<file path="src/rtl/pic_draw_pkg.sv">
// Shared types and helpers for the picture-blit engine.
package pic_draw_pkg;

  typedef enum logic [1:0] {
    StIdle,
    StSweep,
    StDrain,
    StDone
  } draw_state_e;

  localparam int unsigned COORD_W_DEF  = 10;
  localparam int unsigned COLOUR_W_DEF = 3;

  function automatic int unsigned clog2(input int unsigned v);
    int unsigned r;
    r = 0;
    while ((64'd1 << r) < 64'(v)) r++;
    return r;
  endfunction

  // Bit width able to hold 0..v-1, never narrower than one bit.
  function automatic int unsigned width_of(input int unsigned v);
    return (clog2(v) < 1) ? 1 : clog2(v);
  endfunction

endpackage

</file>
<file path="src/rtl/pic_raster_counter.sv">
// Row-major raster counter: cx/cy plus a running linear address (no multiplier).
module pic_raster_counter
  import pic_draw_pkg::*;
#(
  parameter int unsigned IMG_W  = 160,
  parameter int unsigned IMG_H  = 120,
  parameter int unsigned CX_W   = width_of(IMG_W),
  parameter int unsigned CY_W   = width_of(IMG_H),
  parameter int unsigned ADDR_W = width_of(IMG_W * IMG_H)
) (
  input  logic              clk,
  input  logic              resetn,
  input  logic              clear,
  input  logic              enable,
  output logic [CX_W-1:0]   cx,
  output logic [CY_W-1:0]   cy,
  output logic [ADDR_W-1:0] addr,
  output logic              last
);

  logic cx_end;
  logic cy_end;

  assign cx_end = (cx == CX_W'(IMG_W - 1));
  assign cy_end = (cy == CY_W'(IMG_H - 1));
  assign last   = cx_end && cy_end;

  always_ff @(posedge clk) begin
    if (!resetn || clear) begin
      cx   <= '0;
      cy   <= '0;
      addr <= '0;
    end else if (enable) begin
      cx <= cx_end ? '0 : cx + 1'b1;
      if (cx_end) begin
        cy <= cy_end ? '0 : cy + 1'b1;
      end
      addr <= last ? '0 : addr + 1'b1;
    end
  end

endmodule

</file>
<file path="src/rtl/pic_sweep_drawer.sv">
// Picture-blit engine: rasters one stored picture through a latency-matched ROM pipeline.
// Optional build macro PIC_TRANSPARENT_EN suppresses plots of pixels equal to TRANSP_KEY.
module pic_sweep_drawer
  import pic_draw_pkg::*;
#(
  parameter int unsigned IMG_W      = 160,
  parameter int unsigned IMG_H      = 120,
  parameter int unsigned NUM_PICS   = 3,
  parameter int unsigned COLOUR_W   = COLOUR_W_DEF,
  parameter int unsigned COORD_W    = COORD_W_DEF,
  parameter int unsigned ROM_LAT    = 1,
  parameter int unsigned TRANSP_KEY = 0,
  localparam int unsigned ADDR_W    = width_of(IMG_W * IMG_H),
  localparam int unsigned SEL_W     = width_of(NUM_PICS)
) (
  input  logic                clk,
  input  logic                resetn,
  input  logic                go,
  input  logic                abort,
  input  logic [SEL_W-1:0]    pic_sel,
  input  logic [COORD_W-1:0]  x0,
  input  logic [COORD_W-1:0]  y0,
  output logic [SEL_W-1:0]    rom_pic,
  output logic [ADDR_W-1:0]   rom_addr,
  input  logic [COLOUR_W-1:0] rom_data,
  output logic                plot,
  output logic [COORD_W-1:0]  x,
  output logic [COORD_W-1:0]  y,
  output logic [COLOUR_W-1:0] colour,
  output logic                busy,
  output logic                done
);

  localparam int unsigned CX_W = width_of(IMG_W);
  localparam int unsigned CY_W = width_of(IMG_H);
  localparam logic [COLOUR_W-1:0] KEY = COLOUR_W'(TRANSP_KEY);
`ifdef PIC_TRANSPARENT_EN
  localparam bit TRANSP_ON = 1'b1;
`else
  localparam bit TRANSP_ON = 1'b0;
`endif

  draw_state_e state_q, state_d;

  logic [SEL_W-1:0]   pic_q;
  logic [COORD_W-1:0] x0_q, y0_q;
  logic [2:0]         drain_q;
  logic [ADDR_W-1:0]  addr_hold_q;
  logic               pic_ok;
  logic               issue;
  logic               hit;

  logic [CX_W-1:0]    cnt_cx;
  logic [CY_W-1:0]    cnt_cy;
  logic [ADDR_W-1:0]  cnt_addr;
  logic               cnt_last;

  logic               vld_q [ROM_LAT];
  logic [CX_W-1:0]    cx_pipe_q [ROM_LAT];
  logic [CY_W-1:0]    cy_pipe_q [ROM_LAT];

  assign pic_ok = ({1'b0, pic_sel} < (SEL_W + 1)'(NUM_PICS));

  always_comb begin
    state_d = state_q;
    issue   = 1'b0;
    unique case (state_q)
      StIdle: begin
        if (go) state_d = pic_ok ? StSweep : StDone;
      end
      StSweep: begin
        issue = !abort;
        if (abort || cnt_last) state_d = StDrain;
      end
      StDrain: begin
        if (drain_q == 3'(ROM_LAT)) state_d = StDone;
      end
      StDone: state_d = StIdle;
      default: state_d = StIdle;
    endcase
  end

  always_ff @(posedge clk) begin
    if (!resetn) begin
      state_q     <= StIdle;
      pic_q       <= '0;
      x0_q        <= '0;
      y0_q        <= '0;
      drain_q     <= '0;
      addr_hold_q <= '0;
    end else begin
      state_q <= state_d;
      if (state_q == StIdle && go && pic_ok) begin
        pic_q <= pic_sel;
        x0_q  <= x0;
        y0_q  <= y0;
      end
      drain_q <= (state_q == StDrain) ? drain_q + 3'd1 : 3'd0;
      if (issue) addr_hold_q <= cnt_addr;
    end
  end

  pic_raster_counter #(
    .IMG_W  (IMG_W),
    .IMG_H  (IMG_H),
    .CX_W   (CX_W),
    .CY_W   (CY_W),
    .ADDR_W (ADDR_W)
  ) u_raster (
    .clk    (clk),
    .resetn (resetn),
    .clear  (state_q == StIdle),
    .enable (issue),
    .cx     (cnt_cx),
    .cy     (cnt_cy),
    .addr   (cnt_addr),
    .last   (cnt_last)
  );

  // An aborted slot must not expose its address, so show the last issued one instead.
  assign rom_addr = issue ? cnt_addr : addr_hold_q;
  assign rom_pic  = pic_q;

  always_ff @(posedge clk) begin
    if (!resetn) begin
      for (int i = 0; i < int'(ROM_LAT); i++) begin
        vld_q[i]     <= 1'b0;
        cx_pipe_q[i] <= '0;
        cy_pipe_q[i] <= '0;
      end
    end else begin
      vld_q[0]     <= issue;
      cx_pipe_q[0] <= cnt_cx;
      cy_pipe_q[0] <= cnt_cy;
      for (int i = 1; i < int'(ROM_LAT); i++) begin
        vld_q[i]     <= vld_q[i-1];
        cx_pipe_q[i] <= cx_pipe_q[i-1];
        cy_pipe_q[i] <= cy_pipe_q[i-1];
      end
    end
  end

  assign hit = vld_q[ROM_LAT-1] && !(TRANSP_ON && (rom_data == KEY));

  always_ff @(posedge clk) begin
    if (!resetn) begin
      plot   <= 1'b0;
      x      <= '0;
      y      <= '0;
      colour <= '0;
    end else begin
      plot <= hit;
      if (hit) begin
        x      <= x0_q + COORD_W'(cx_pipe_q[ROM_LAT-1]);
        y      <= y0_q + COORD_W'(cy_pipe_q[ROM_LAT-1]);
        colour <= rom_data;
      end
    end
  end

  assign busy = (state_q != StIdle);
  assign done = (state_q == StDone);

endmodule

</file>
<file path="config.mk">
export PLATFORM = ihp-sg13g2
export DESIGN_NAME = pic_sweep_drawer
export DESIGN_NICKNAME = d
export VERILOG_FILES = /design/src/rtl/pic_draw_pkg.sv /design/src/rtl/pic_raster_counter.sv /design/src/rtl/pic_sweep_drawer.sv
export SDC_FILE = /design/constraint.sdc
export NUM_CORES = 1
export LEC_CHECK = 0
export ABC_AREA = 0
export BUFFER_PORTS_ARGS = -buffer_cell sg13g2_buf_1
export CELL_PAD_IN_SITES_DETAIL_PLACEMENT = 0
export CELL_PAD_IN_SITES_GLOBAL_PLACEMENT = 1
export CORE_ASPECT_RATIO = 1.25
export CORE_MARGIN = 25
export CORE_UTILIZATION = 40
export CTS_BUF_LIST = sg13g2_buf_8
export CTS_CLUSTER_DIAMETER = 150
export DETAILED_ROUTE_END_ITERATION = 8
export GPL_TIMING_DRIVEN = 0
export MAX_ROUTING_LAYER = Metal4
export PLACE_DENSITY_LB_ADDON = 0.3
export SLEW_MARGIN = 25
export SYNTH_ARGS = -nofsm -noshare
export SYNTH_HDL_FRONTEND = slang
export SYNTH_SLANG_ARGS = --single-unit
</file>
<file path="constraint.sdc">
create_clock -name clk -period 1.4 [get_ports clk]
set_input_delay 0.35 -clock clk [delete_from_list [all_inputs] [get_ports clk]]
set_output_delay 0.35 -clock clk [all_outputs]
set_load 0.05 [all_outputs]
</file>
<file path="ihp-sg13g2_excerpts/config.mk">
# From ihp-sg13g2/config.mk (excerpt)
# A value set with ?= is a default, which the design's own settings replace.
export DONT_USE_CELLS += \
sg13g2_lgcp_1 \
sg13g2_sighold \
sg13g2_slgcp_1 \
sg13g2_dfrbp_2
export IO_PLACER_V ?= Metal2
export IO_PLACER_H ?= Metal3
export MIN_ROUTING_LAYER    ?= Metal2
export MAX_ROUTING_LAYER    ?= Metal5
</file>
<file path="ihp-sg13g2_excerpts/tech.lef">
# From ihp-sg13g2/lef/sg13g2_tech.lef (excerpt)
LAYER Metal2
  TYPE ROUTING ;
  DIRECTION VERTICAL ;
  PITCH 0.48 ;
  WIDTH 0.20 ;
END Metal2
LAYER Metal3
  TYPE ROUTING ;
  DIRECTION HORIZONTAL ;
  PITCH 0.42 ;
  WIDTH 0.20 ;
END Metal3
LAYER Metal4
  TYPE ROUTING ;
  DIRECTION VERTICAL ;
  PITCH 0.48 ;
  WIDTH 0.20 ;
END Metal4
LAYER Metal5
  TYPE ROUTING ;
  DIRECTION HORIZONTAL ;
  PITCH 0.42 ;
  WIDTH 0.20 ;
END Metal5
# From ihp-sg13g2/lef/sg13g2_stdcell.lef (excerpt)
SITE CoreSite
  CLASS CORE ;
  SIZE 0.48 BY 3.78 ;
END CoreSite
</file>
<file path="ihp-sg13g2_excerpts/setRC.tcl">
# From ihp-sg13g2/setRC.tcl (excerpt)
# kohm/um and pF/um, for estimates until the routed wires are extracted.
set_layer_rc -layer Metal2 -resistance 2.53519E-03 -capacitance 1.69121E-04
set_layer_rc -layer Metal3 -resistance 1.54329E-03 -capacitance 1.82832E-04
set_layer_rc -layer Metal4 -resistance 6.31424E-04 -capacitance 1.66454E-04
set_layer_rc -layer Metal5 -resistance 6.84051E-04 -capacitance 8.57431E-05
set_wire_rc -signal -resistance 2.07259E-03 -capacitance 1.73072E-04
set_wire_rc -clock -resistance 2.48603E-03 -capacitance 1.44812E-04
</file>
<file path="ihp-sg13g2_excerpts/cells.lib">
/* An excerpt, not the whole library; the values are those that the flow read. Cells: for some kinds
   of gate, the type with the most total area after synthesis of the first run. It also covers part
   of the worst setup path after synthesis of the first run. Some of that path's arcs have their
   delay table, with only the index points near the path's slews and loads. Of an arc's conditions,
   only those that set its delay on the path are kept. The other tables are samples, cut to their
   first index points. Other cells, attributes and tables are omitted. */
/* ihp-sg13g2/lib/sg13g2_stdcell_typ_1p20V_25C.lib */
library (sg13g2_stdcell_typ_1p20V_25C) {
  delay_model : table_lookup;
  capacitive_load_unit (1,pf);
  leakage_power_unit : "1pW";
  time_unit : "1ns";
  voltage_unit : "1V";
  input_threshold_pct_fall : 50;
  input_threshold_pct_rise : 50;
  nom_temperature : 25;
  nom_voltage : 1.2;
  output_threshold_pct_fall : 50;
  output_threshold_pct_rise : 50;
  slew_lower_threshold_pct_fall : 20;
  slew_lower_threshold_pct_rise : 20;
  slew_upper_threshold_pct_fall : 80;
  slew_upper_threshold_pct_rise : 80;
  operating_conditions (sg13g2_stdcell_typ_1p20V_25C) {
    process : 1;
    temperature : 25;
    voltage : 1.2;
  }
  lu_table_template (TIMING_DELAY_7x7ds1) {
    variable_1 : input_net_transition;
    variable_2 : total_output_net_capacitance;
  }
  power_lut_template (passive_POWER_7x1ds1) {
    variable_1 : input_transition_time;
  }
  cell (sg13g2_and2_1) {
    area : 9.072;
    cell_leakage_power : 137.61;
    pin (X) {
      direction : "output";
      function : "(A*B)";
    }
    pin (A) {
      direction : "input";
      capacitance : 0.00254256;
    }
    pin (B) {
      direction : "input";
      capacitance : 0.00253612;
    }
  }
  cell (sg13g2_buf_1) {
    area : 7.2576;
    pin (X) {
      direction : "output";
      function : "A";
      timing () {
        related_pin : "A";
        timing_sense : positive_unate;
        timing_type : combinational;
        cell_fall (TIMING_DELAY_7x7ds1) {
          index_1 ("0.0186, 0.0966");
          index_2 ("0.0234, 0.039, 0.0648");
          values ( \
            "0.107891, 0.142774, 0.200168", \
            "0.142136, 0.177085, 0.234525" \
          );
        }
      }
    }
    pin (A) {
      direction : "input";
      capacitance : 0.00226339;
    }
  }
  cell (sg13g2_buf_2) {
    area : 9.072;
    pin (X) {
      direction : "output";
      function : "A";
      timing () {
        related_pin : "A";
        timing_sense : positive_unate;
        timing_type : combinational;
        cell_fall (TIMING_DELAY_7x7ds1) {
          index_1 ("0.0186, 0.0966");
          index_2 ("0.001, 0.0468");
          values ( \
            "0.0610477, 0.122568", \
            "0.0973287, 0.160149" \
          );
        }
      }
    }
    pin (A) {
      direction : "input";
      capacitance : 0.00261926;
    }
  }
  cell (sg13g2_dfrbpq_1) {
    area : 48.9888;
    cell_leakage_power : 510.516;
    pin (Q) {
      direction : "output";
      function : "IQ";
    }
    pin (CLK) {
      direction : "input";
      capacitance : 0.00276968;
      internal_power () {
        rise_power (passive_POWER_7x1ds1) {
          index_1 ("0.0186, 0.0966");
          values ( \
            "0.0110468, 0.0106605" \
          );
        }
      }
    }
    pin (D) {
      direction : "input";
      capacitance : 0.00141962;
    }
    pin (RESET_B) {
      direction : "input";
      capacitance : 0.00508666;
    }
    ff (IQ,IQN) {
      clear : "RESET_B'";
      clocked_on : "CLK";
      next_state : "D";
    }
  }
  cell (sg13g2_mux2_1) {
    area : 18.144;
    cell_leakage_power : 246.339;
    pin (X) {
      direction : "output";
      function : "(!S*A0)+(S*A1)";
      timing () {
        related_pin : "S";
        timing_sense : negative_unate;
        timing_type : combinational;
        when : "(A0 * !A1)";
        cell_rise (TIMING_DELAY_7x7ds1) {
          index_1 ("0.0966, 0.174, 0.3294");
          index_2 ("0.039, 0.0648, 0.108");
          values ( \
            "0.261906, 0.333675, 0.453421", \
            "0.282511, 0.354227, 0.473924", \
            "0.312032, 0.383808, 0.503451" \
          );
        }
      }
    }
    pin (A0) {
      direction : "input";
      capacitance : 0.00278055;
    }
    pin (A1) {
      direction : "input";
      capacitance : 0.00288461;
    }
    pin (S) {
      direction : "input";
      capacitance : 0.00505031;
    }
  }
  cell (sg13g2_or3_1) {
    area : 12.7008;
    pin (X) {
      direction : "output";
      function : "(A+B+C)";
      timing () {
        related_pin : "C";
        timing_sense : positive_unate;
        timing_type : combinational;
        cell_fall (TIMING_DELAY_7x7ds1) {
          index_1 ("0.0186, 0.0966");
          index_2 ("0.001, 0.0234, 0.039");
          values ( \
            "0.11264, 0.18736, 0.225768", \
            "0.141305, 0.216676, 0.254781" \
          );
        }
      }
    }
    pin (A) {
      direction : "input";
      capacitance : 0.00259423;
    }
    pin (B) {
      direction : "input";
      capacitance : 0.00252763;
    }
    pin (C) {
      direction : "input";
      capacitance : 0.00240308;
    }
  }
}
</file>
# [Use of the excerpt's cells after synthesis of the first run]
[synth_cell_usage] lib_cell="dfrbpq_1" n=112 total_area_um2=5486.7
[synth_cell_usage] lib_cell="mux2_1" n=39 total_area_um2=707.6
[synth_cell_usage] lib_cell="and2_1" n=54 total_area_um2=489.9
[synth_cell_usage] lib_cell="buf_1" n=24 total_area_um2=174.2
[synth_cell_usage] lib_cell="buf_2" n=8 total_area_um2=72.6
[synth_cell_usage] lib_cell="or3_1" n=4 total_area_um2=50.8
[synth_cell_usage] lib_cell="types not in the excerpt (29)" n=323 total_area_um2=3098.8
[synth_cell_usage] lib_cell="total" n=564 total_area_um2=10080.7

# [Worst setup path after synthesis of the first run, arc by arc]
# No wires, ideal clock.
[synth_path_start] path_type="input -> output" input_arrival_ns=0.3500
[synth_arcs] lib_cell="or3_1" pins="C -> X" edges="fall -> fall" in_slew_ns=0.0000 fanout=1 output_load_pF=0.0026 cell_delay_ns=0.1110
[synth_arcs] lib_cell="buf_2" pins="A -> X" edges="fall -> fall" in_slew_ns=0.0332 fanout=10 output_load_pF=0.0453 cell_delay_ns=0.1276
[synth_arcs] lib_cell="buf_1" pins="A -> X" edges="fall -> fall" in_slew_ns=0.0800 fanout=10 output_load_pF=0.0424 cell_delay_ns=0.1774
[synth_arcs] lib_cell="mux2_1" pins="S -> X" edges="fall -> rise" in_slew_ns=0.1369 fanout=2 output_load_pF=0.0526 cell_delay_ns=0.3104
[synth_path_end] arrival_ns=1.0765 required_time_ns=1.0500 setup_slack_ns=-0.0265

==> results of run 1 <==
[kinds of logic (layout without fill, tap and decap cells)]
group / after synthesis / after routing / share of synthesized area [%]
muxes: 39 / 39 / 7.02
other: 1 / 112 / 0.0720
AOI/OAI and AO/OA: 74 / 74 / 7.00
buffers and inverters: 54 / 212 / 3.91
xor gates and xnor gates: 50 / 50 / 7.20
and+or+nand+nor: 234 / 234 / 20.4
DFF: 112 / 112 / 54.4
[through the flow]
step | worst slack (ns) | utilization, %
global route | -0.180 | 52.4
finish | -0.0952 | 52.4
detailed placement | -0.640 | 47.1
global placement | -0.402 | 46.5
CTS | -0.138 | 51.3
floorplan | 0.00928 | -
[state kept, by name, indices dropped and copies added (netlist names), 3 cells and up]
name           flops
colour             3
u_raster.cy        7
cy_pipe_q          7
x                 10
y0_q              10
x0_q              10
y                 10
u_raster.cx        8
drain_q            3
u_raster.addr     15
cx_pipe_q          8
addr_hold_q       15
[metal layers]
metal   part of all wire (%)  wire length [um]  global-route usage, %  vias up
Metal1                     -                 -                      -     2395
Metal2                    58             11400                   16.0     1837
Metal3                    40              7790                   8.95       49
Metal4                   1.9               379                      0        0
Metal5                     0                 0                      -        -
[repair_timing]
action / CTS / global route
gates cloned: 0 / 0
setup buffers: 34 / 25
gates resized for setup: 75 / 31
setup endpoints to repair: 53 / 64
pin swaps: 6 / 20
[worst max path at each step]
stage	startpoint	to	slack [ns]	depth (start not counted)
finish	state_q[0]	rom_addr[12]	-0.1	7
CTS	state_q[0]	rom_addr[12]	-0.14	7
global route	state_q[0]	rom_addr[12]	-0.18	7
global placement	abort	rom_addr[12]	-0.40	6
floorplan	abort	rom_addr[10]	0.009	4
detailed placement	abort	rom_addr[13]	-0.64	8
[Yosys cell counts, types with 2 or more instances]
cell             number
sg13g2_a21o_1         3
sg13g2_nor2_1        61
sg13g2_nor3_1         9
sg13g2_nand2b_1       2
sg13g2_xor2_1        27
sg13g2_or3_1          4
sg13g2_nand4_1        5
sg13g2_nor2b_1        8
sg13g2_and3_1         8
sg13g2_xnor2_1       23
sg13g2_buf_2          8
sg13g2_mux2_1        39
sg13g2_buf_1         24
sg13g2_or2_1          7
sg13g2_inv_1         20
sg13g2_a22oi_1        4
sg13g2_a221oi_1       3
sg13g2_a21oi_1       32
sg13g2_nand2_1       41
sg13g2_nand3_1       20
sg13g2_nor3_2         2
sg13g2_dfrbpq_1     112
sg13g2_and2_1        54
sg13g2_nor4_1         6
sg13g2_o21ai_1       32
[final cells by class]
class,instances,area share (%)
clock buffer,17,3.12
timing repair buffer,144,10.9
sequential,112,42.8
multi-input combinational,397,33.5
tie,112,6.33
inverter,20,0.890
buffer,31,2.46
[power by group through the flow]
stage | sequential, mW | combinational [mW] | clock (mW)
finish | 4.46 | 0.455 | 1.63
global route | 4.46 | 0.505 | 1.78
CTS | 4.45 | 0.441 | 1.68
detailed placement | 4.50 | 0.409 | 0
global placement | 4.49 | 0.384 | 0
floorplan | 4.51 | 0.266 | 0
[worst register-to-register path: cells and delay by family, from the launching register on]
kind / cells / stage delay [ns]
DFF: 1 / 0.19
xor gates and xnor gates: 1 / 0.14
buffers and inverters: 2 / 0.19
and+or+nand+nor: 6 / 0.82
==> metrics.txt, run 1 <==
# TYPE chip_impl_metric gauge
chip_impl_info{name="min_delay_worst_endpoint",value="colour[0]"} 1
chip_impl_metric{name="timing.setup.tns",unit="ns"} -0.762
chip_impl_metric{name="slew_violations",unit=""} 0
chip_impl_metric{name="power.switching",unit="mW"} 1.04
chip_impl_metric{name="max-clock-path-buffers",unit=""} 2
chip_impl_metric{name="clock_slew_at_reported_path_ffs",unit="ns"} 0.03
chip_impl_metric{name="fin_crit_sh",unit="%"} 107
chip_impl_metric{name="path_max_fanout",unit=""} 8
chip_impl_metric{name="power.share.combinational",unit="%"} 7.0
chip_impl_metric{name="cp_data_required_time",unit="ns"} 1.05
chip_impl_metric{name="antenna_found_initial",unit=""} 0
chip_impl_metric{name="p_per_area",unit="nW/um2"} 509
chip_impl_metric{name="clkPwrFrac",unit="%"} 24.9
chip_impl_metric{name="die_width",unit="um"} 192
chip_impl_info{name="regToRegStartpoint",value="u_raster.addr[2]"} 1
chip_impl_metric{name="buffers_added_on_ports",unit=""} 70
chip_impl_metric{name="largest_stage_delay_on_the_critical_path",unit="ns"} 0.20
chip_impl_metric{name="ant_nets",unit=""} 0
chip_impl_metric{name="grt_pass1_wl",unit="mm"} 29.8
chip_impl_metric{name="drt_first_iter_violations",unit=""} 182
chip_impl_info{name="cpLargestDelayFamily",value="buffers and inverters"} 1
chip_impl_metric{name="total_leakage_power",unit="nW"} 792
chip_impl_info{name="critical_path.startpoint_type",value="register"} 1
chip_impl_metric{name="grt_start_max_net_pins",unit=""} 17
chip_impl_metric{name="synthDistinctLibCells",unit=""} 35
chip_impl_metric{name="period_minus_slack",unit="ns"} 1.50
chip_impl_info{name="worst_hold_path_type",value="in -> reg"} 1
chip_impl_info{name="rsz0062_at_grt",value="true"} 1
chip_impl_metric{name="die_height",unit="um"} 227
chip_impl_metric{name="synth_sequential_area_ratio",unit="%"} 54.4
chip_impl_metric{name="htree_levels",unit=""} 4
chip_impl_metric{name="layoutNonFillerInstCount",unit=""} 833
chip_impl_metric{name="pins_over_their_fanout_limit",unit=""} 1
chip_impl_metric{name="cells_on_worst_hold_path",unit=""} 3
chip_impl_metric{name="worst_slew_margin_rel",unit="%"} 88.8
chip_impl_metric{name="detailedRoute.firstPassIterationCount",unit=""} 5
chip_impl_metric{name="total_overflow_reported_by_the_global_router",unit=""} 0
chip_impl_metric{name="initial_utilization",unit="%"} 41.1
chip_impl_metric{name="clock_sinks",unit=""} 112
chip_impl_metric{name="r2r.worst_path.cells",unit=""} 9
chip_impl_metric{name="clk_latency",unit="ns"} 0.24
chip_impl_info{name="final_common_cell",value="sg13g2_buf_1"} 1
chip_impl_info{name="result_of_the_run",value="finished with violations"} 1
chip_impl_info{name="timing.hold.worst.start",value="rom_data[0]"} 1
chip_impl_info{name="dominantRegCellSynth",value="sg13g2_dfrbpq_1"} 1
chip_impl_metric{name="placed_cell_area",unit="um2"} 11600
chip_impl_metric{name="final.hold.worst_slack",unit="ns"} 0.291
chip_impl_metric{name="max_cap_viol_count",unit=""} 0
chip_impl_metric{name="tapCellCount",unit=""} 0
chip_impl_metric{name="grt_use_total",unit="%"} 8.37
chip_impl_metric{name="drc_errors",unit=""} 0
chip_impl_metric{name="number_of_filler_instances_in_the_final_layout",unit=""} 1420
chip_impl_metric{name="setup_slack",unit="ns"} -0.0952
chip_impl_metric{name="routedWlPerCell",unit="um"} 23.5
chip_impl_metric{name="finalNetCount",unit=""} 864
chip_impl_info{name="synth_top_area_cell",value="sg13g2_dfrbpq_1"} 1
chip_impl_metric{name="post_synth_instance_area",unit="um2"} 10100
chip_impl_metric{name="internal-power",unit="mW"} 5.50
chip_impl_metric{name="switching_share",unit="%"} 15.9
chip_impl_metric{name="synth_cells",unit=""} 564
chip_impl_metric{name="worst_clock_skew",unit="ns"} 0.00796
chip_impl_metric{name="tritoncts.num_buffers",unit=""} 17
chip_impl_metric{name="multiInputGateArea",unit="um2"} 4300
chip_impl_metric{name="io-pin-count",unit=""} 72
chip_impl_metric{name="routed-via-count",unit=""} 4281
chip_impl_metric{name="cts_hold_buf",unit=""} 0
chip_impl_metric{name="final_layout_size_suffix_gt1_share",unit="%"} 11.6
chip_impl_metric{name="post-synth-top-area-fraction",unit="%"} 54.4
chip_impl_metric{name="finalInstanceArea",unit="um2"} 12800
chip_impl_metric{name="power_after_layout",unit="mW"} 6.54
chip_impl_metric{name="worst-slew-pin-transition",unit="ns"} 0.280
chip_impl_metric{name="floorplan.rows",unit=""} 46
chip_impl_metric{name="floorplan.core_area",unit="um2"} 24500
chip_impl_info{name="critical_path.endpoint_type",value="output pin"} 1
chip_impl_metric{name="placedCellCount",unit=""} 765
chip_impl_metric{name="synth_area_per_cell",unit="um2"} 17.9
chip_impl_metric{name="area_growth",unit="%"} 27.4
chip_impl_metric{name="max_freq",unit="GHz"} 0.669
chip_impl_info{name="crit_path_cell_trace",value="inv_4 > or3_2 > buf_8 > buf_16 > buf_16 > mux2_2 > buf_8"} 1
chip_impl_metric{name="reg2reg_setup_slack",unit="ns"} -0.05
chip_impl_metric{name="gp_congestion",unit=""} 0.638
chip_impl_metric{name="worstPathBufferInverterCount",unit=""} 5
chip_impl_metric{name="vdd_drop_max",unit="mV"} 6.05
chip_impl_info{name="regToRegEndpoint",value="u_raster.addr[14]"} 1
chip_impl_metric{name="seqCellArea",unit="um2"} 5500
chip_impl_info{name="timing.critical_path.slowest_stage_cell",value="sg13g2_dfrbpq_2"} 1
chip_impl_metric{name="power_frac_seq",unit="%"} 68.2
chip_impl_metric{name="timing.final.hold_violations",unit=""} 0
chip_impl_metric{name="yosys_warnings",unit=""} 1
chip_impl_metric{name="post-dp-hpwl",unit="mm"} 14.8
chip_impl_metric{name="drt-total-wl",unit="mm"} 19.6
chip_impl_metric{name="worstPathArrival",unit="ns"} 1.15
chip_impl_metric{name="drt-vias-per-instance",unit=""} 5.14
chip_impl_info{name="tritoncts_clock_tree",value="built"} 1
chip_impl_info{name="failed_checks",value="fanout limit, setup timing"} 1
chip_impl_metric{name="design.die.area",unit="um2"} 43700
chip_impl_metric{name="grt_pass1_vias",unit=""} 4470
chip_impl_metric{name="yosys_register_bits",unit=""} 112
chip_impl_info{name="ctsRootBufferMaster",value="sg13g2_buf_8"} 1
chip_impl_info{name="final_cell_mix",value="sg13g2_buf_1 (135), sg13g2_tiehi (112), sg13g2_dfrbpq_1 (104)"} 1
chip_impl_metric{name="antenna_cells",unit=""} 0
chip_impl_metric{name="final_setup_violating_endpoints",unit=""} 13
chip_impl_info{name="synth_top_cells_by_area",value="sg13g2_dfrbpq_1 (54%), sg13g2_mux2_1 (7.0%), sg13g2_and2_1 (4.9%)"} 1
chip_impl_info{name="worst-setup-path-type",value="reg -> out"} 1
Note: power is estimated with default switching activity, not from simulation.
==> run 2, diff against run 1 <==
Settings changed: CAP_MARGIN set to 30, CELL_PAD_IN_SITES_DETAIL_PLACEMENT 0 to 2, CELL_PAD_IN_SITES_GLOBAL_PLACEMENT 1 to 2, HOLD_SLACK_MARGIN set to 0.03.
==> run 2 against run 1 <==
  * The flow still finishes with violations (fanout limit, setup timing)
  * Global-route usage is 2.1 points higher
  * Clock power is 2% higher
  * Combinational power increased by 14%
  * Critical path depth rose by 8
  * Final area up 2.6%
  * Cell count up 3.1%
  * Core utilization is 1.4 points higher
  * Register-to-register slack got worse by 0.09 ns
  * Clock skew up 0.00083 ns
  * Worst hold slack got worse by 0.00064 ns
  * Critical path type is now reg -> reg
  * Critical endpoint is now addr_hold_q[0]
==> metrics.txt, run 2 (same netlist as run 1, synthesis figures left out) <==
# TYPE chip_impl_metric gauge
chip_impl_info{name="result_of_the_run",value="finished with violations"} 1
chip_impl_info{name="failed_checks",value="fanout limit, setup timing"} 1
chip_impl_metric{name="drt-total-wl",unit="mm"} 26.5
chip_impl_metric{name="final_layout_size_suffix_gt1_share",unit="%"} 14.9
chip_impl_metric{name="total_leakage_power",unit="nW"} 761
chip_impl_metric{name="grt_start_max_net_pins",unit=""} 17
chip_impl_metric{name="post-dp-hpwl",unit="mm"} 17.9
chip_impl_metric{name="final_setup_violating_endpoints",unit=""} 17
chip_impl_metric{name="drt-vias-per-instance",unit=""} 5.57
chip_impl_metric{name="floorplan.rows",unit=""} 46
chip_impl_info{name="regToRegEndpoint",value="addr_hold_q[0]"} 1
chip_impl_info{name="final_common_cell",value="sg13g2_buf_1"} 1
chip_impl_metric{name="number_of_filler_instances_in_the_final_layout",unit=""} 1540
chip_impl_metric{name="routed-via-count",unit=""} 4782
chip_impl_metric{name="routed_metal3_length",unit="mm"} 8.98
chip_impl_metric{name="max_freq",unit="GHz"} 0.648
chip_impl_metric{name="final.hold.worst_slack",unit="ns"} 0.291
chip_impl_info{name="timing.hold.worst.start",value="rom_data[0]"} 1
chip_impl_metric{name="antenna_cells",unit=""} 0
chip_impl_metric{name="total_overflow_reported_by_the_global_router",unit=""} 0
chip_impl_info{name="final_cell_mix",value="sg13g2_buf_1 (145), sg13g2_tiehi (112), sg13g2_dfrbpq_1 (93)"} 1
chip_impl_metric{name="die_width",unit="um"} 192
chip_impl_metric{name="seqCellArea",unit="um2"} 5520
chip_impl_metric{name="max-clock-path-buffers",unit=""} 2
chip_impl_metric{name="area_growth",unit="%"} 30.8
chip_impl_metric{name="cp_data_required_time",unit="ns"} 1.52
chip_impl_metric{name="die_height",unit="um"} 227
chip_impl_metric{name="tritoncts.num_buffers",unit=""} 17
chip_impl_info{name="rsz0062_at_grt",value="true"} 1
chip_impl_metric{name="cts_hold_buf",unit=""} 0
chip_impl_metric{name="fin_crit_sh",unit="%"} 110
chip_impl_metric{name="p_per_area",unit="nW/um2"} 504
chip_impl_metric{name="timing.final.hold_violations",unit=""} 0
chip_impl_metric{name="r2r.worst_path.cells",unit=""} 15
chip_impl_info{name="tritoncts_clock_tree",value="built"} 1
chip_impl_metric{name="worstPathArrival",unit="ns"} 1.66
chip_impl_metric{name="clock_sinks",unit=""} 112
chip_impl_metric{name="worst-slew-pin-transition",unit="ns"} 0.297
chip_impl_metric{name="floorplan.core_area",unit="um2"} 24500
chip_impl_metric{name="clock_slew_at_reported_path_ffs",unit="ns"} 0.04
chip_impl_metric{name="drt_first_iter_violations",unit=""} 273
chip_impl_metric{name="grt_pass1_vias",unit=""} 4972
chip_impl_metric{name="power_after_layout",unit="mW"} 6.65
chip_impl_info{name="min_delay_worst_endpoint",value="colour[0]"} 1
chip_impl_metric{name="worst_slew_margin_rel",unit="%"} 88.2
chip_impl_metric{name="grt_use_total",unit="%"} 10.4
chip_impl_info{name="critical_path.endpoint_type",value="register"} 1
chip_impl_metric{name="htree_levels",unit=""} 4
chip_impl_info{name="regToRegStartpoint",value="state_q[0]"} 1
chip_impl_metric{name="grt_pass1_wl",unit="mm"} 36.9
chip_impl_info{name="ctsRootBufferMaster",value="sg13g2_buf_8"} 1
chip_impl_metric{name="pins_over_their_fanout_limit",unit=""} 1
chip_impl_metric{name="finalNetCount",unit=""} 890
chip_impl_metric{name="detailedRoute.firstPassIterationCount",unit=""} 4
chip_impl_metric{name="metal4WireLength",unit="um"} 787
chip_impl_metric{name="wl_metal2",unit="mm"} 16.7
chip_impl_metric{name="initial_utilization",unit="%"} 41.1
chip_impl_info{name="largestRegisters",value="addr_hold_q: 15 flops, u_raster.addr: 15 flops"} 1
chip_impl_metric{name="drc_errors",unit=""} 0
chip_impl_metric{name="clk_latency",unit="ns"} 0.24
chip_impl_metric{name="fin_util",unit="%"} 53.7
chip_impl_metric{name="routedWlPerCell",unit="um"} 30.8
chip_impl_metric{name="slew_violations",unit=""} 0
chip_impl_metric{name="io-pin-count",unit=""} 72
chip_impl_metric{name="ant_nets",unit=""} 0
chip_impl_metric{name="vdd_drop_max",unit="mV"} 9.01
chip_impl_metric{name="reg2reg_setup_slack",unit="ns"} -0.14
chip_impl_metric{name="worst_clock_skew",unit="ns"} 0.00879
chip_impl_metric{name="period_minus_slack",unit="ns"} 1.54
chip_impl_metric{name="cells_on_worst_hold_path",unit=""} 3
chip_impl_info{name="critical_path.startpoint_type",value="register"} 1
chip_impl_info{name="worst-setup-path-type",value="reg -> reg"} 1
chip_impl_metric{name="multiInputGateArea",unit="um2"} 4330
chip_impl_metric{name="max_cap_viol_count",unit=""} 0
chip_impl_metric{name="buffers_added_on_ports",unit=""} 70
chip_impl_metric{name="path_max_fanout",unit=""} 3
chip_impl_metric{name="gp_congestion",unit=""} 0.640
chip_impl_metric{name="antenna_found_initial",unit=""} 0
chip_impl_metric{name="tapCellCount",unit=""} 0
chip_impl_info{name="worst_hold_path_type",value="in -> reg"} 1
chip_impl_metric{name="design.die.area",unit="um2"} 43700
chip_impl_metric{name="setup_slack",unit="ns"} -0.142
==> run 2: how the worst max path moves through the flow <==
stage / from / endpoint / slack, ns
after floorplan: abort / rom_addr[10] / 0.009
after global placement: abort / rom_addr[13] / -0.42
after detailed placement: abort / rom_addr[13] / -0.68
after CTS: state_q[0] / rom_addr[13] / -0.12
after global routing: state_q[0] / addr_hold_q[0] / -0.23
final: state_q[0] / addr_hold_q[0] / -0.14
==> run 2: final cells by class <==
cell class / instances / share of cell area [%]
Sequential cell: 112 / 41.9
Multi-Input combinational cell: 397 / 32.8
Timing Repair Buffer: 171 / 12.8
Tie cell: 112 / 6.17
Clock buffer: 17 / 3.04
Buffer: 30 / 2.37
Inverter: 20 / 0.867
==> run 2: per-stage QoR <==
step           area (um2)  setup slack (ns)  cells  TNS [ns]
2_1_floorplan       10900           0.00928    675         0
3_3_place_gp        11400            -0.418    745     -4.70
3_5_place_dp        11500            -0.680    764    -16.69
4_1_cts             12600            -0.120    820     -1.17
5_1_grt             13200            -0.227    859     -3.82
6_report            13200            -0.142    859     -1.49
==> run 2: where the power goes <==
part           switching [mW]  internal (mW)
registers              0.0428           4.42
clock network           0.782          0.887
logic                   0.299          0.221
==> run 2: critical path, cell delays in order, from the launching register on <==
cell and delay [ns]:
sg13g2_dfrbpq_2 0.20, sg13g2_inv_4 0.03, sg13g2_buf_2 0.08, sg13g2_nor3_2 0.16, sg13g2_buf_2 0.14, sg13g2_nand2_2 0.07
sg13g2_o21ai_1 0.07, sg13g2_buf_1 0.10, sg13g2_buf_1 0.08, sg13g2_buf_2 0.08, sg13g2_buf_2 0.07, sg13g2_buf_2 0.07
sg13g2_buf_1 0.06, sg13g2_buf_1 0.06, sg13g2_buf_1 0.06, sg13g2_and2_1 0.08
==> run 2: what timing repair did <==
item	CTS	global route
setup buffers	42	40
pin swaps	10	29
gates cloned	0	0
endpoints found under the hold margin	0	0
resized for setup	80	61
setup endpoints to repair	58	67
==> run 2: routing by layer <==
| layer | share of wire (%) | global-route usage, % | up-vias |
|---|---|---|---|
| Metal1 | - | - | 2443 |
| Metal3 | 34 | 9.61 | 74 |
| Metal5 | 0 | - | - |
| Metal4 | 3.0 | 0.378 | 0 |
| Metal2 | 63 | 21.6 | 2265 |
==> run 3, diff against run 2 <==
Settings changed: RECOVER_POWER set to 50.
==> run 3 against run 2 <==
  * The run still ends with fanout limit, setup timing unresolved
  * Clock skew did not move
  * Global-route usage did not move
  * Critical path depth did not move
  * Final area barely moved
  * Sequential power barely moved
  * Fmax did not move
  * Cell count did not move
  * Count of clock-buffer cells in the layout did not move
  * Via count did not move
  * Sequential share of layout area barely moved
  * Clock power barely moved
  * Core utilization barely moved
  * Largest power group unchanged
  * Highest routed layer unchanged
==> metrics.txt, run 3 (same netlist as run 1, synthesis figures left out) <==
# TYPE chip_impl_metric gauge
chip_impl_metric{name="vdd_drop_max",unit="mV"} 9.01
chip_impl_metric{name="worst_clock_skew",unit="ns"} 0.00879
chip_impl_metric{name="worst-slew-pin-transition",unit="ns"} 0.297
chip_impl_metric{name="grt_pass1_vias",unit=""} 4972
chip_impl_metric{name="fin_crit_sh",unit="%"} 110
chip_impl_metric{name="fin_util",unit="%"} 53.7
chip_impl_metric{name="detailedRoute.firstPassIterationCount",unit=""} 4
chip_impl_metric{name="ant_nets",unit=""} 0
chip_impl_info{name="largestRegisters",value="addr_hold_q: 15 flops, u_raster.addr: 15 flops"} 1
chip_impl_metric{name="grt_pass1_wl",unit="mm"} 36.9
chip_impl_metric{name="final_layout_size_suffix_gt1_share",unit="%"} 14.8
chip_impl_metric{name="number_of_filler_instances_in_the_final_layout",unit=""} 1541
chip_impl_metric{name="worst_slew_margin_rel",unit="%"} 88.2
chip_impl_info{name="critical_path.endpoint_type",value="register"} 1
chip_impl_metric{name="area_growth",unit="%"} 30.7
chip_impl_info{name="final_cell_mix",value="sg13g2_buf_1 (145), sg13g2_tiehi (112), sg13g2_dfrbpq_1 (94)"} 1
chip_impl_metric{name="die_width",unit="um"} 192
chip_impl_metric{name="clock_sinks",unit=""} 112
chip_impl_info{name="timing.critical_path.slowest_stage_cell",value="sg13g2_dfrbpq_2"} 1
chip_impl_metric{name="drt_first_iter_violations",unit=""} 273
chip_impl_metric{name="clock_slew_at_reported_path_ffs",unit="ns"} 0.04
chip_impl_metric{name="finalInstanceArea",unit="um2"} 13200
chip_impl_info{name="final_common_cell",value="sg13g2_buf_1"} 1
chip_impl_metric{name="max_cap_viol_count",unit=""} 0
chip_impl_metric{name="post-place-ws",unit="ns"} -0.680
chip_impl_info{name="ctsRootBufferMaster",value="sg13g2_buf_8"} 1
chip_impl_metric{name="pins_over_their_fanout_limit",unit=""} 1
chip_impl_metric{name="slew_violations",unit=""} 0
chip_impl_info{name="tritoncts_clock_tree",value="built"} 1
chip_impl_metric{name="multiInputGateArea",unit="um2"} 4330
chip_impl_metric{name="tritoncts.num_buffers",unit=""} 17
chip_impl_metric{name="period_minus_slack",unit="ns"} 1.54
chip_impl_metric{name="seqCellArea",unit="um2"} 5520
chip_impl_metric{name="total_leakage_power",unit="nW"} 761
chip_impl_metric{name="io-pin-count",unit=""} 72
chip_impl_metric{name="wl_metal2",unit="mm"} 16.7
chip_impl_metric{name="final_setup_violating_endpoints",unit=""} 17
chip_impl_metric{name="gp_congestion",unit=""} 0.640
chip_impl_metric{name="post-dp-hpwl",unit="mm"} 17.9
chip_impl_metric{name="placedCellCount",unit=""} 764
chip_impl_metric{name="routed_metal3_length",unit="mm"} 8.98
chip_impl_metric{name="antenna_found_initial",unit=""} 0
chip_impl_metric{name="power_after_layout",unit="mW"} 6.65
chip_impl_metric{name="p_per_area",unit="nW/um2"} 505
chip_impl_metric{name="setup_slack",unit="ns"} -0.142
chip_impl_info{name="failed_checks",value="fanout limit, setup timing"} 1
chip_impl_info{name="worst_hold_path_type",value="in -> reg"} 1
chip_impl_metric{name="worstPathArrival",unit="ns"} 1.66
chip_impl_metric{name="worstPathBufferInverterCount",unit=""} 11
chip_impl_metric{name="die_height",unit="um"} 227
chip_impl_metric{name="drt-total-wl",unit="mm"} 26.5
chip_impl_info{name="result_of_the_run",value="finished with violations"} 1
chip_impl_metric{name="path_max_fanout",unit=""} 3
chip_impl_metric{name="max-clock-path-buffers",unit=""} 2
chip_impl_metric{name="grt_start_max_net_pins",unit=""} 17
chip_impl_metric{name="design.die.area",unit="um2"} 43700
chip_impl_info{name="crit_path_cell_trace",value="inv_4 > buf_2 > nor3_2 > buf_2 > nand2_2 > o21ai_1 > buf_1 > buf_1 > buf_2 > buf_2 > buf_2 > buf_1 > buf_1 > buf_1 > and2_1"} 1
chip_impl_metric{name="placed_cell_area",unit="um2"} 11500
chip_impl_metric{name="htree_levels",unit=""} 4
chip_impl_info{name="worst-setup-path-type",value="reg -> reg"} 1
chip_impl_metric{name="timing.final.hold_violations",unit=""} 0
chip_impl_metric{name="routedWlPerCell",unit="um"} 30.8
chip_impl_metric{name="antenna_cells",unit=""} 0
chip_impl_metric{name="total_overflow_reported_by_the_global_router",unit=""} 0
chip_impl_info{name="rsz0062_at_grt",value="true"} 1
chip_impl_metric{name="layoutNonFillerInstCount",unit=""} 859
chip_impl_info{name="cpLargestDelayFamily",value="buffers and inverters"} 1
chip_impl_metric{name="drt-vias-per-instance",unit=""} 5.57
chip_impl_metric{name="max_freq",unit="GHz"} 0.648
chip_impl_metric{name="initial_utilization",unit="%"} 41.1
chip_impl_info{name="critical_path.startpoint_type",value="register"} 1
chip_impl_metric{name="largest_stage_delay_on_the_critical_path",unit="ns"} 0.20
chip_impl_metric{name="metal4WireLength",unit="um"} 787
chip_impl_metric{name="timing.setup.tns",unit="ns"} -1.49
chip_impl_metric{name="drc_errors",unit=""} 0
chip_impl_metric{name="buffers_added_on_ports",unit=""} 70
chip_impl_metric{name="finalNetCount",unit=""} 890
chip_impl_metric{name="tapCellCount",unit=""} 0
chip_impl_metric{name="floorplan.core_area",unit="um2"} 24500
chip_impl_metric{name="cp_data_required_time",unit="ns"} 1.52
chip_impl_metric{name="routed-via-count",unit=""} 4782
chip_impl_metric{name="grt_use_total",unit="%"} 10.4
chip_impl_metric{name="floorplan.rows",unit=""} 46
chip_impl_metric{name="clk_latency",unit="ns"} 0.24
chip_impl_metric{name="final.hold.worst_slack",unit="ns"} 0.291
[run 3: final timing paths]
check / start / end / slack, ns / cells past startpoint
worst max-delay path: state_q[0] / addr_hold_q[0] / -0.14 / 15
worst min-delay path: rom_data[0] / colour[0] / 0.29 / 3
worst max register to register: state_q[0] / addr_hold_q[0] / -0.14 / 15
worst min register to register: u_raster.cy[2] / cy_pipe_q[0][2] / 0.30 / 1
[run 3: cell type report]
cell class / count / area share [%]
Sequential cell: 112 / 41.9
Multi-Input combinational cell: 397 / 32.8
Timing Repair Buffer: 171 / 12.8
Tie cell: 112 / 6.17
Clock buffer: 17 / 3.04
Buffer: 30 / 2.37
Inverter: 20 / 0.867
[run 3: repair_timing]
action	4_1_cts	5_1_grt
hold buffers	0	0
setup endpoints to repair	58	67
setup buffers	42	40
resized for setup	80	61
pin swaps	10	29
[run 3: layer usage]
metal | vias to the layer above | part of all wire (%) | track usage [%]
Metal1 | 2443 | - | -
Metal2 | 2265 | 63 | 21.6
Metal3 | 74 | 34 | 9.61
Metal4 | 0 | 3.0 | 0.378
Metal5 | - | 0 | -
[run 3: worst min-delay path, delay by kind of cell]
| family | cells | cell delay, ns |
|---|---|---|
| buffers and inverters | 1 | 0.05 |
| AO/OA/AOI/OAI | 1 | 0.05 |
| AND/OR/NAND/NOR | 1 | 0.03 |
[run 3: report_power, final]
group          internal (mW)  total (mW)  switching [mW]
combinational          0.221       0.520           0.299
sequential              4.42        4.46          0.0428
clock                  0.887        1.67           0.782
